File: config.mk
export PLATFORM = ihp-sg13g2
export DESIGN_NAME = cache_controller
export DESIGN_NICKNAME = d
export VERILOG_FILES = /design/src/rtl/cache_pkg.sv /design/src/rtl/cache_stats.sv /design/src/rtl/cache_controller.sv
export SDC_FILE = /design/constraint.sdc
export NUM_CORES = 1
export LEC_CHECK = 0
export BUFFER_PORTS_ARGS = -buffer_cell sg13g2_buf_4
export CAP_MARGIN = 10
export CORE_MARGIN = 20
export CORE_UTILIZATION = 30
export DETAILED_ROUTE_END_ITERATION = 16
export GPL_TIMING_DRIVEN = 0
export PLACE_DENSITY = 0.82
export RECOVER_POWER = 50
export SLEW_MARGIN = 20
export SYNTH_ARGS = -nofsm -noshare
export SYNTH_HDL_FRONTEND = slang
export SYNTH_HIERARCHICAL = 1
export SYNTH_SLANG_ARGS = --single-unit
File: constraint.sdc
create_clock -name clk_i -period 1 [get_ports clk_i]
set_input_delay 0.15 -clock clk_i [delete_from_list [all_inputs] [get_ports clk_i]]
set_output_delay 0.15 -clock clk_i [all_outputs]
set_load 0.05 [all_outputs]
File: src/rtl/cache_pkg.sv
// cache_pkg: shared types and constants for the cache access controller.
//   state_t      - controller FSM states (IDLE, WRITE_BACK, ALLOCATE)
//   CTRL_*       - bit positions inside the 6-bit control word to the sets,
//                  ordered {write_en, update_en, set_valid, set_dirty,
//                  strategy_en, offset_sel}
//   CTRL_<name>  - complete control words for each kind of cycle
package cache_pkg;

    typedef enum logic [1:0] {
        IDLE       = 2'd0,
        WRITE_BACK = 2'd1,
        ALLOCATE   = 2'd2
    } state_t;

    localparam int CTRL_WRITE_EN    = 5;
    localparam int CTRL_UPDATE_EN   = 4;
    localparam int CTRL_SET_VALID   = 3;
    localparam int CTRL_SET_DIRTY   = 2;
    localparam int CTRL_STRATEGY_EN = 1;
    localparam int CTRL_OFFSET_SEL  = 0;

    localparam logic [5:0] CTRL_IDLE        = 6'b000000;
    // Read hit: only select the processor offset for the read mux.
    localparam logic [5:0] CTRL_READ_HIT    = 6'b000001;
    // Write hit: write the word, mark valid+dirty, touch LRU.
    localparam logic [5:0] CTRL_WRITE_HIT   = 6'b111111;
    // Refill word: write memory data at the memory-address offset.
    localparam logic [5:0] CTRL_REFILL      = 6'b100000;
    // Last refill word: also install the tag, set valid, clear dirty, touch LRU.
    localparam logic [5:0] CTRL_REFILL_LAST = 6'b111010;

endpackage

File: src/rtl/cache_stats.sv
// cache_stats: hit/miss statistics counters for the cache controller.
// Ports:
//   clk_i, rst_i      - clock, synchronous active-high reset (clears counts)
//   hit_evt_i         - one pulse per counted hit cycle
//   miss_evt_i        - one pulse per miss (IDLE -> refill path transition)
//   hit_count_o       - number of hits, wraps modulo 2^32
//   miss_count_o      - number of misses, wraps modulo 2^32
module cache_stats (
    input  logic        clk_i,
    input  logic        rst_i,
    input  logic        hit_evt_i,
    input  logic        miss_evt_i,
    output logic [31:0] hit_count_o,
    output logic [31:0] miss_count_o
);

    logic [31:0] hit_count_q, hit_count_d;
    logic [31:0] miss_count_q, miss_count_d;

    always_comb begin
        hit_count_d  = hit_count_q;
        miss_count_d = miss_count_q;
        if (hit_evt_i) begin
            hit_count_d = hit_count_q + 32'd1;
        end
        if (miss_evt_i) begin
            miss_count_d = miss_count_q + 32'd1;
        end
    end

    always_ff @(posedge clk_i) begin
        if (rst_i) begin
            hit_count_q  <= '0;
            miss_count_q <= '0;
        end else begin
            hit_count_q  <= hit_count_d;
            miss_count_q <= miss_count_d;
        end
    end

    assign hit_count_o  = hit_count_q;
    assign miss_count_o = miss_count_q;

endmodule

File: src/rtl/cache_controller.sv
// cache_controller: per-access control FSM for the set-associative cache.
// Drives the sets' 6-bit control word and the memory-side word address, and
// runs the memory handshake on a miss (dirty victim write-back, then refill).
// Build option: define CACHE_STATS_EN to get live hit/miss counters;
// otherwise hit_count_o/miss_count_o are constant 0.
// Ports:
//   clk_i, rst_i           - clock, synchronous active-high reset
//   read_en_i, write_en_i  - processor request (both high = write)
//   addr_i                 - request address, held stable while stall_o=1
//   hit_i, dirty_i         - status of the indexed set
//   tag_dirty_line_i       - tag of the victim line (write-back address)
//   mem_ready_i            - memory transferred one word this cycle
//   control_o              - {write_en, update_en, set_valid, set_dirty,
//                             strategy_en, offset_sel} to the sets
//   mem_addr_o             - word address to memory / refill offset
//   mem_read_en_o          - refill word request
//   mem_write_en_o         - write-back word request
//   stall_o                - processor must hold its request
//   hit_count_o, miss_count_o - statistics
//   state_o                - current FSM state (debug visibility)
// Memory handshake: an en/address pair stays asserted and stable until
// mem_ready_i is sampled high on a clock edge; one word moves per such edge,
// so back-to-back words are legal.
`ifndef CACHE_T
`define CACHE_T 20
`endif
`ifndef CACHE_S
`define CACHE_S 8
`endif
`ifndef CACHE_B
`define CACHE_B 4
`endif

module cache_controller
    import cache_pkg::*;
#(
    parameter int TAG_WIDTH    = `CACHE_T,
    parameter int SET_WIDTH    = `CACHE_S,
    parameter int OFFSET_WIDTH = `CACHE_B
) (
    input  logic                 clk_i,
    input  logic                 rst_i,
    input  logic                 read_en_i,
    input  logic                 write_en_i,
    input  logic [31:0]          addr_i,
    input  logic                 hit_i,
    input  logic                 dirty_i,
    input  logic [TAG_WIDTH-1:0] tag_dirty_line_i,
    input  logic                 mem_ready_i,
    output logic [5:0]           control_o,
    output logic [31:0]          mem_addr_o,
    output logic                 mem_read_en_o,
    output logic                 mem_write_en_o,
    output logic                 stall_o,
    output logic [31:0]          hit_count_o,
    output logic [31:0]          miss_count_o,
    output state_t               state_o
);

    localparam int CNT_W = OFFSET_WIDTH - 2;
    localparam logic [CNT_W-1:0] CNT_LAST = '1;

    state_t           state_q, state_d;
    logic [CNT_W-1:0] cnt_q, cnt_d;

    logic                 req;
    logic [SET_WIDTH-1:0] req_index;
    logic [TAG_WIDTH-1:0] req_tag;
    logic                 cnt_is_last;

    // Byte-offset bits never leave this block: word addresses come from cnt.
    logic unused_offset;
    assign unused_offset = ^addr_i[OFFSET_WIDTH-1:0];

    assign req         = read_en_i | write_en_i;
    assign req_index   = addr_i[OFFSET_WIDTH +: SET_WIDTH];
    assign req_tag     = addr_i[31 -: TAG_WIDTH];
    assign cnt_is_last = (cnt_q == CNT_LAST);

    always_comb begin
        state_d        = state_q;
        cnt_d          = cnt_q;
        control_o      = CTRL_IDLE;
        mem_addr_o     = '0;
        mem_read_en_o  = 1'b0;
        mem_write_en_o = 1'b0;
        stall_o        = 1'b0;

        case (state_q)
            IDLE: begin
                if (req) begin
                    if (hit_i) begin
                        control_o = write_en_i ? CTRL_WRITE_HIT : CTRL_READ_HIT;
                    end else begin
                        stall_o = 1'b1;
                        cnt_d   = '0;
                        state_d = dirty_i ? WRITE_BACK : ALLOCATE;
                    end
                end
            end

            WRITE_BACK: begin
                stall_o        = 1'b1;
                mem_write_en_o = 1'b1;
                mem_addr_o     = 32'({tag_dirty_line_i, req_index, cnt_q, 2'b00});
                if (mem_ready_i) begin
                    if (cnt_is_last) begin
                        cnt_d   = '0;
                        state_d = ALLOCATE;
                    end else begin
                        cnt_d = cnt_q + 1'b1;
                    end
                end
            end

            ALLOCATE: begin
                stall_o       = 1'b1;
                mem_read_en_o = 1'b1;
                mem_addr_o    = 32'({req_tag, req_index, cnt_q, 2'b00});
                if (mem_ready_i) begin
                    if (cnt_is_last) begin
                        // Only the final word validates the line, so an
                        // interrupted refill leaves it invalid.
                        control_o = CTRL_REFILL_LAST;
                        cnt_d     = '0;
                        state_d   = IDLE;
                    end else begin
                        control_o = CTRL_REFILL;
                        cnt_d     = cnt_q + 1'b1;
                    end
                end
            end

            default: begin
                state_d = IDLE;
                cnt_d   = '0;
            end
        endcase
    end

    always_ff @(posedge clk_i) begin
        if (rst_i) begin
            state_q <= IDLE;
            cnt_q   <= '0;
        end else begin
            state_q <= state_d;
            cnt_q   <= cnt_d;
        end
    end

    assign state_o = state_q;

`ifdef CACHE_STATS_EN
    logic hit_evt;
    logic miss_evt;

    // The post-refill re-evaluation is an ordinary IDLE hit and is counted.
    assign hit_evt  = (state_q == IDLE) && req && hit_i;
    assign miss_evt = (state_q == IDLE) && req && !hit_i;

    cache_stats u_stats (
        .clk_i        (clk_i),
        .rst_i        (rst_i),
        .hit_evt_i    (hit_evt),
        .miss_evt_i   (miss_evt),
        .hit_count_o  (hit_count_o),
        .miss_count_o (miss_count_o)
    );
`else
    assign hit_count_o  = '0;
    assign miss_count_o = '0;
`endif

endmodule
* Yosys cells after proc, flatten, opt, wreduce, memory -nomap -nowiden
Index checks and enable logic that the tools add are counted.
** Word-level totals
- Memory bits (writable) :: 0
- Bits of input ports :: 59
- Latch bits :: 0
- Register bits after elaboration :: 4
- Memory bits (read-only) :: 0
- Memories kept :: 0
** Cells by class
- Bitwise gates (word level) :: 1
- Equal/unequal tests :: 10
- Order comparisons :: 0
- Shift operators :: 0
- Add/sub/neg operators :: 1
- Mux-type cells :: 25
- Divide/modulo/power cells :: 0
- $mul :: 0
- Reductions and logical operators :: 4
** Operators with widths (count)
- case mux 32 bit (2 select lines) :: 1
- 2-to-1 mux 6 bit :: 4
- 2-to-1 mux 2 bit :: 11
- inequality test 2 bit, second input constant :: 6
- case mux 6 bit (2 select lines) :: 1
- case mux 2 bit (3 select lines) :: 1
- AND reduction 6 bit :: 1
- 2-to-1 mux 5 bit :: 1
- == test 2 bit, second input constant :: 2
- 2-to-1 mux 1 bit :: 4
- case mux 2 bit (2 select lines) :: 1
- AND reduction 3 bit :: 1
- adder 2 x 1 -> 2 bit, second input constant :: 1
- == test 2 x 1 -> 1 bit, second input constant :: 1
- logical NOT 2 bit :: 1
- inequality test 2 x 1 -> 1 bit, second input constant :: 1
- case mux 1 bit (2 select lines) :: 1
- OR reduction 2 bit :: 1
- OR 1 bit :: 1

* Longest topological paths before layout
Gate-level depths: netlist of the first run.
- Depth after elaboration :: 4
- Depth in mapped cells :: 4

* Worst setup path after synthesis of the first run
No wires, ideal clock.
- Kind :: register to output
- Start :: register state_q[1], in the netlist state_o[1]
- End :: output port control_o[3]
- Cell stages (with the launch flop) :: 5
- Setup slack :: -0.527 ns
- Data required time :: 0.850 ns
- Path buffers :: 1
- Arrival :: 1.377 ns
- Path through :: dfrbpq_1 -> nor2b_2 -> inv_1 -> o21ai_1 -> buf_1
** Between the ends
- Longest elaborated chain between the ends :: 2
- Elaborated cells between the ends (all ways) :: 3
- Classes of those cells :: eq/ne: 1; mux: 1; reduce/logical: 1
** Ends and longest elaborated chain
- from (decl) :: RTL line cache_controller.sv:63 : state_t state_q, state_d;
- from (signal assigned) :: RTL line cache_controller.sv:146 : state_q <= state_d;
- == test 2 bit / logical NOT 2 bit (equally long branches) :: RTL line cache_controller.sv:89 : case (state_q)
- case mux 6 bit (2 select lines) * :: RTL line cache_controller.sv:89
- to (decl) :: RTL line cache_controller.sv:50 : output logic [5:0] control_o,
Mark *: on every way between the ends. The rest lies on a longest branch, timed or not.

* Worst setup path after layout of the first run
- Start :: register state_q[1], in the netlist state_o[1]
- End :: output port mem_addr_o[15]
** Between the ends
- Longest elaborated chain between the ends :: 2
- Elaborated cells between the ends (all ways) :: 3
- Classes of those cells :: eq/ne: 2; mux: 1
** Ends and longest elaborated chain
- == test 2 bit / == test 2 x 1 -> 1 bit (equally long branches) :: RTL line cache_controller.sv:89
- case mux 32 bit (2 select lines) * :: RTL line cache_controller.sv:89
- to (decl) :: RTL line cache_controller.sv:51 : output logic [31:0] mem_addr_o,
Marked as above.

==> flow_metrics.tcl, run 1 <==
set metrics [dict create \
    critical_path_arrival_ps 1070 \
    io_pins 166 \
    synth_seq_cells 4 \
    diodes 0 \
    crit_path_frequent_cell "buf_8" \
    critical_path_class "register to output port" \
    violations "setup timing" \
    synthFlopType "dfrbpq_1" \
    clock_latency_ps 160 \
    yosysMostFrequentCell "buf_1" \
    setup_viol 42 \
    drt-total-wl_mm 13.0 \
    die_h_um 110 \
    fin_ws_ps -220 \
    fmax_mhz 820 \
    grt_use_total 0.117 \
    drive_gt1_frac 0.419 \
    taps 0 \
    cts_max_path_buffers 2 \
    grt-ovfl-total 0 \
    die_width_um 110 \
    drt_pass1_iterations 4 \
    cp_num_buf_inv 5 \
    cts-buffers-inserted 3 \
    grt_setup_unrepaired "yes" \
    syn_inst 162 \
    cts_num_sinks 4 \
    max-slew-margin-rel 0.907 \
    worst_pin_slew_ps 234 \
    grt_pass1_vias 1611 \
    cts_tree "built" \
    vias 1900 \
    crit_chain "buf_2 > nor2b_2 > buf_8 > buf_16 > a22oi_1 > inv_1 > buf_8" \
    synth.avg_cell_area_um2 9.15 \
    crit_path_top_delay_cell "dfrbpq_2" \
    dp_hpwl_mm 7.27 \
    core_um2 4500 \
    whs_ps 149 \
    maxCapViolCount 0 \
    clock_skew_ps 3.08 \
    final.fill_count 58 \
    endpoint_kind "output port" \
    place_ws_ps -301 \
    drv_fanout 0 \
    gp_congestion 0.637 \
    hp-class "input pin to register" \
    p_leak_nw 91.0 \
    fin_crit_sh 1.22 \
    port_buffers 95 \
    antenna_found_initial 0 \
    ys_top_cells_by_count "buf_1 (68), inv_1 (26), a22oi_1 (22)" \
    postCtsHoldBufs 0 \
    grt_max_degree 9 \
    num_rows 17 \
    synthToLayoutAreaGrowth_pct 194 \
    dieArea_um2 12200 \
    htreeDepth 1 \
    wl_per_cell_um 35.7 \
    viasPerCell 5.21 \
    vdd_drop_max_mv 3.72 \
    clockRootBuffer "buf_4" \
    synth_area_leaders "buf_1 (33%), a22oi_1 (16%), dfrbpq_1 (13%)" \
    grt_first_pass_wirelength_mm 14.8 \
    drc 0 \
    yosysTopAreaCell "buf_1" \
    start_kind "register" \
    drv_slew 0 \
    final-seq-area_um2 203 \
    path_max_fanout 8 \
    nets 425 \
    synth_top_area_share 0.333 \
    yosys_warnings 3 \
    initial_core_util 0.329 \
    clkSlewWorstSetupHoldPaths_ps 30 \
    outcome "finished, violations left" \
    synth_area_um2 1480 \
    yosysUniqueCellTypes 22 \
    path_delay_family "buffers and inverters" \
    hold_viol 0 \
    min_period_ps 1220 \
    multi_input_area_um2 622 \
    max_stage_delay_ps 210 \
    p_per_area_nw_per_um2 413 \
    yosysSeqAreaShare 0.132 \
    ant_nets 0 \
    required_ps 850 \
    dr.first_iter.drc_count 283 \
]
what timing repair did:
action | CTS | global route
setup buffers | 25 | 13
endpoints found under the setup margin | 39 | 42
pin swaps | 35 | 22
hold endpoints to repair | 0 | 0
cloned | 0 | 0
gates resized for setup | 66 | 22
per-layer routing:
layer,wire [µm],global-route usage
Metal2,5920,0.312
Metal5,0,0
Metal3,5100,0.173
Metal4,2010,0.00118
through the flow:
stage,TNS [ps],util,cell area [µm²],power (mW),cells
2_1_floorplan,-1180,-,2040,0.917,230
3_3_place_gp,-168,0.759,3420,1.23,325
3_5_place_dp,-6940,0.769,3460,1.25,331
4_1_cts,-4160,0.930,4190,1.63,358
5_1_grt,-8630,0.967,4360,1.86,365
6_report,-6820,0.967,4360,1.80,365
worst paths after layout:
kind	from	cells after the start	end	slack (ps)
min reg2reg	cnt_q[1]	2	cnt_q[1]	420
min	rst_i	2	cnt_q[0]	150
max	state_o[1]	7	mem_addr_o[15]	-220
max reg2reg	state_o[1]	7	cnt_q[1]	-50
cell families after synthesis:
group                     share of synthesized area
xor gates and xnor gates                     0.0196
DFF                                           0.132
and+or+nand+nor                               0.159
AOI/OAI and AO/OA                             0.210
buffers and inverters                         0.469
other                                       0.00980
state kept, by name (all words and copies together), names as in the netlist:
register  cells
cnt_q         2
state_o       2
layout by cell type (no fill, tap or decap), types with 9 or more instances in the layout:
cell | netlist | layout
buf_2 | 4 | 9
buf_8 | 1 | 46
inv_1 | 26 | 13
buf_1 | 68 | 90
tielo | 1 | 66
a22oi_1 | 22 | 22
inv_2 | 0 | 13
buf_4 | 0 | 59
and2_2 | 0 | 10
power by group:
part,switching (mW),total [mW],internal (mW)
sequential,0.00905,0.242,0.233
combinational,0.804,1.38,0.571
clock,0.0628,0.183,0.121
cell type report:
class	count	area share
multi-input combinational	57	0.143
timing repair buffer	133	0.516
sequential	4	0.0466
clock buffer	4	0.0117
inverter	26	0.0379
buffer	71	0.128
tie	70	0.117
Note: power is estimated with default switching activity, not from simulation.
==> inputs of run 2 (changes only) <==
--- a/config.mk
+++ b/config.mk
@@ -5,13 +5,13 @@
 export SDC_FILE = /design/constraint.sdc
 export NUM_CORES = 1
 export LEC_CHECK = 0
-export BUFFER_PORTS_ARGS = -buffer_cell sg13g2_buf_4
 export CAP_MARGIN = 10
-export CORE_MARGIN = 20
-export CORE_UTILIZATION = 30
+export CORE_AREA = 20 20 83 86
 export DETAILED_ROUTE_END_ITERATION = 16
+export DIE_AREA = 0 0 103 106
+export DONT_BUFFER_PORTS = 1
 export GPL_TIMING_DRIVEN = 0
-export PLACE_DENSITY = 0.82
+export PLACE_DENSITY = 0.6
 export RECOVER_POWER = 50
 export SLEW_MARGIN = 20
 export SYNTH_ARGS = -nofsm -noshare
==> flow_metrics.tcl, run 2 (synthesis results as in run 1) <==
set metrics [dict create \
    nets 307 \
    stdcell_count 247 \
    p_leak_nw 100 \
    crit_path_top_delay_cell "o21ai_1" \
    ff2ff_setup_slack_ps -90 \
    core_um2 3770 \
    worstReg2RegEnd "cnt_q[1]" \
    io_pins 166 \
    hp-class "input pin to register" \
    setup_tns_ps -12000 \
    drt_pass1_iterations 4 \
    hold_end "cnt_q[0]" \
    vias 1004 \
    violations "setup timing" \
    clkSlewWorstSetupHoldPaths_ps 30 \
    fin_crit_sh 1.63 \
    drv_fanout 0 \
    clockRootBuffer "buf_2" \
    vdd_drop_max_mv 9.65 \
    outcome "finished, violations left" \
    endpoint_kind "output port" \
    crit_chain "nor2b_2 > inv_1 > o21ai_1 > buf_4" \
    final-seq-area_um2 200 \
    cts_num_sinks 4 \
    worst_pin_slew_ps 674 \
    hold_viol 0 \
    setup_viol 40 \
    cp_num_buf_inv 2 \
    die_width_um 103 \
    dp_hpwl_mm 5.74 \
    maxCapViolCount 0 \
    drt-total-wl_mm 6.45 \
    reg2reg_depth 7 \
    clock_skew_ps 0.216 \
    viasPerCell 4.06 \
    path_max_fanout 8 \
    ant_nets 0 \
    final.fill_count 227 \
    gp_congestion 0.700 \
    synthToLayoutAreaGrowth_pct 58.8 \
    r2r-start "state_o[1]" \
    drive_gt1_frac 0.223 \
    grt_max_degree 11 \
    grt_setup_unrepaired "yes" \
    max-slew-margin-rel 0.731 \
    dr.first_iter.drc_count 66 \
    dieArea_um2 10900 \
    grt_first_pass_wirelength_mm 8.74 \
    fin_area_um2 2350 \
    initial_core_util 0.393 \
    clock_latency_ps 140 \
    grt_use_total 0.0769 \
    port_buffers 0 \
    path_delay_family "compound AO/OA/AOI/OAI gates" \
    hold_depth 1 \
    drv_slew 0 \
    fmax_mhz 613 \
    htreeDepth 1 \
    postLayoutCoreUtil 0.624 \
    postCtsHoldBufs 0 \
    antenna_found_initial 0 \
    wl_per_cell_um 26.1 \
    drc 0 \
    grt_pass1_vias 1066 \
    required_ps 850 \
    dpl.cell_count 233 \
    cts_max_path_buffers 2 \
    taps 0 \
    diodes 0 \
    layout_common_cells "buf_1 (72), tielo (66), a22oi_1 (22)" \
    multi_input_area_um2 604 \
    grt-ovfl-total 0 \
    max_stage_delay_ps 520 \
    critical_path_arrival_ps 1480 \
    final_common_cell "buf_1" \
    num_rows 16 \
    fin_ws_ps -630 \
    p_per_area_nw_per_um2 499 \
    critical_path_class "register to output port" \
    cts_tree "built" \
    placed_area_um2 2060 \
    die_h_um 106 \
    cts-buffers-inserted 3 \
    start_kind "register" \
    min_period_ps 1630 \
    holdCritStartpoint "rst_i" \
    whs_ps 64.1 \
]
## run 2: how the worst max path moves through the flow
stage	from	endpoint	slack, ps	cells past startpoint
2_1_floorplan	state_o[1]	control_o[3]	-380	4
3_3_place_gp	state_o[1]	control_o[3]	-520	4
6_report	state_o[1]	control_o[3]	-630	4
3_5_place_dp	state_o[1]	control_o[3]	-520	4
4_1_cts	state_o[1]	control_o[3]	-620	4
5_1_grt	cnt_q[0]	control_o[3]	-710	3
## run 2: final cells by class
cell class / count / share of cell area
Sequential cell: 4 / 0.0848
Timing Repair Buffer: 13 / 0.0902
Multi-Input combinational cell: 57 / 0.257
Clock buffer: 4 / 0.0146
Buffer: 73 / 0.260
Inverter: 26 / 0.0779
Tie cell: 70 / 0.216
## run 2: stage by stage
| stage | power (mW) | worst slack, ps |
|---|---|---|
| floorplan | 0.917 | -384 |
| global placement | 0.955 | -520 |
| detailed placement | 0.965 | -523 |
| CTS | 1.13 | -619 |
| global route | 1.23 | -713 |
| finish | 1.17 | -630 |
## run 2: per-layer routing
layer / GRT usage / wire, µm / up-vias
Metal1: - / - / 548
Metal5: 0 / 0 / -
Metal2: 0.184 / 3340 / 448
Metal3: 0.131 / 3070 / 8
Metal4: 0 / 46 / 0
## run 2: repair_timing
item / in CTS / in global routing
setup endpoints to repair: 38 / 40
hold endpoints to repair: 0 / 0
pin swaps: 11 / 7
setup buffers: 6 / 4
gates resized for setup: 24 / 9
## run 2: worst reg2reg max path, stage delays in order, from the launching register on
cell,delay (ps)
dfrbpq_2,300
nor2b_2,160
buf_1,100
buf_8,80
or2_1,120
buf_1,100
a22oi_1,50
nor2_1,60
## run 2: power breakdown
part / internal [mW] / switching [mW]
Combinational: 0.189 / 0.616
Sequential: 0.232 / 0.0235
Clock: 0.0698 / 0.0446
==> inputs of run 3 (changes only) <==
--- a/config.mk
+++ b/config.mk
@@ -6,12 +6,15 @@
 export NUM_CORES = 1
 export LEC_CHECK = 0
 export CAP_MARGIN = 10
-export CORE_AREA = 20 20 83 86
+export CELL_PAD_IN_SITES_DETAIL_PLACEMENT = 1
+export CELL_PAD_IN_SITES_GLOBAL_PLACEMENT = 2
+export CORE_MARGIN = 20
+export CORE_UTILIZATION = 24
+export CTS_CLUSTER_SIZE = 4
 export DETAILED_ROUTE_END_ITERATION = 16
-export DIE_AREA = 0 0 103 106
 export DONT_BUFFER_PORTS = 1
 export GPL_TIMING_DRIVEN = 0
-export PLACE_DENSITY = 0.6
+export PLACE_DENSITY = 0.87
 export RECOVER_POWER = 50
 export SLEW_MARGIN = 20
 export SYNTH_ARGS = -nofsm -noshare
==> flow_metrics.tcl, run 3 (synthesis results as in run 1) <==
set metrics [dict create \
    grt_setup_unrepaired "yes" \
    die_width_um 119 \
    clkSlewWorstSetupHoldPaths_ps 30 \
    p_leak_nw 205 \
    setup_tns_ps -11740 \
    power_frac_comb 0.669 \
    clock_skew_ps 2.32 \
    diodes 0 \
    start_kind "register" \
    p_int_uw 576 \
    vias 982 \
    drv_fanout 0 \
    required_ps 850 \
    final.fill_count 485 \
    clock_latency_ps 150 \
    p_per_area_nw_per_um2 508 \
    outcome "finished, violations left" \
    grt_first_pass_wirelength_mm 9.14 \
    violations "setup timing" \
    die_h_um 119 \
    grt_pass1_vias 978 \
    path_max_fanout 8 \
    clockRootBuffer "buf_4" \
    fmax_mhz 614 \
    cts_tree "built" \
    taps 0 \
    dieArea_um2 14100 \
    grt_use_total 0.0632 \
    fin_ws_ps -628 \
    port_buffers 0 \
    drc 0 \
    dp_hpwl_mm 6.19 \
    nets 309 \
    fin_area_um2 2500 \
    grt_max_degree 9 \
    hold_viol 0 \
    num_rows 20 \
    io_pins 166 \
    drv_slew 0 \
    viasPerCell 3.94 \
    swShare 0.547 \
    critical_path_class "register to output port" \
    clkPwrFrac 0.130 \
    critical_path_arrival_ps 1480 \
    drive_gt1_frac 0.229 \
    antenna_found_initial 0 \
    synthToLayoutAreaGrowth_pct 68.9 \
    pwr-share-seq 0.201 \
    worst_pin_slew_ps 654 \
    cts_max_path_buffers 2 \
    drt-total-wl_mm 6.95 \
    layout_common_cells "buf_1 (72), tielo (66), a22oi_1 (22)" \
    hp-class "input pin to register" \
    cts-buffers-inserted 3 \
    drt_pass1_iterations 4 \
    final_common_cell "buf_1" \
    setup_viol 41 \
    grt-ovfl-total 0 \
    min_period_ps 1630 \
    endpoint_kind "output port" \
    fin_crit_sh 1.63 \
    whs_ps 51.0 \
    dr.first_iter.drc_count 48 \
    gp_congestion 0.625 \
    htreeDepth 1 \
    wl_per_cell_um 27.9 \
    initial_core_util 0.251 \
    core_um2 5910 \
    p_switching_uw 695 \
    vdd_drop_max_mv 4.13 \
    cts_num_sinks 4 \
    ant_nets 0 \
    postCtsHoldBufs 0 \
    maxCapViolCount 0 \
    placed_area_um2 2080 \
    max-slew-margin-rel 0.739 \
]
[run 3: cell count changes in the layout (fill, tap and decap cells not counted)]
cell    previous run  this run
buf_16             2         4
inv_2             20        18
buf_8              5         9
buf_2              6         3
inv_4              1         3
buf_4              5         4
[run 3: path summary, 6_finish.rpt]
kind,start,endpoint,slack [ps],depth (start not counted)
setup / recovery,state_o[1],control_o[3],-630,4
hold reg to reg,cnt_q[1],cnt_q[1],370,2
hold / removal,rst_i,cnt_q[1],50,1
setup reg to reg,state_o[1],cnt_q[0],-110,7
[run 3: cell type report]
| cell class | count | area (µm²) | area share |
|---|---|---|---|
| Buffer | 73 | 664 | 0.265 |
| Clock buffer | 4 | 50.8 | 0.0203 |
| Inverter | 26 | 191 | 0.0761 |
| Multi-Input combinational cell | 57 | 604 | 0.241 |
| Sequential cell | 4 | 200 | 0.0797 |
| Tie cell | 70 | 508 | 0.203 |
| Timing Repair Buffer | 15 | 287 | 0.114 |
[run 3: power groups by stage]
stage                     clock network, mW  logic [mW]  registers [mW]
after global placement                    0       0.705           0.257
after global routing                  0.178       0.895           0.257
final                                 0.165       0.851           0.256
after CTS                             0.170       0.802           0.256
after detailed placement                  0       0.717           0.258
after floorplan                           0       0.663           0.254
[run 3: critical path: stages (launching register included)]
cell and delay, ps:
dfrbpq_2 300, nor2b_2 170, inv_1 40, o21ai_1 510, buf_4 300
[run 3: repair_timing]
item / in CTS / in global routing
endpoints found under the setup margin: 39 / 41
pin swaps: 16 / 4
resized for setup: 37 / 10
setup buffers: 9 / 2
endpoints found under the hold margin: 0 / 0
[run 3: per-layer routing]
layer / wire length, µm / track usage
Metal5: 0 / 0
Metal4: 34 / 0
Metal3: 3400 / 0.107
Metal2: 3510 / 0.151
[run 3: stage by stage]
stage	power, mW	util	instances	setup slack [ps]
6_report	1.27	0.423	249	-628
3_5_place_dp	0.974	0.351	235	-545
2_1_floorplan	0.917	-	230	-384
5_1_grt	1.33	0.423	249	-716
3_3_place_gp	0.962	0.345	230	-535
4_1_cts	1.23	0.408	248	-637
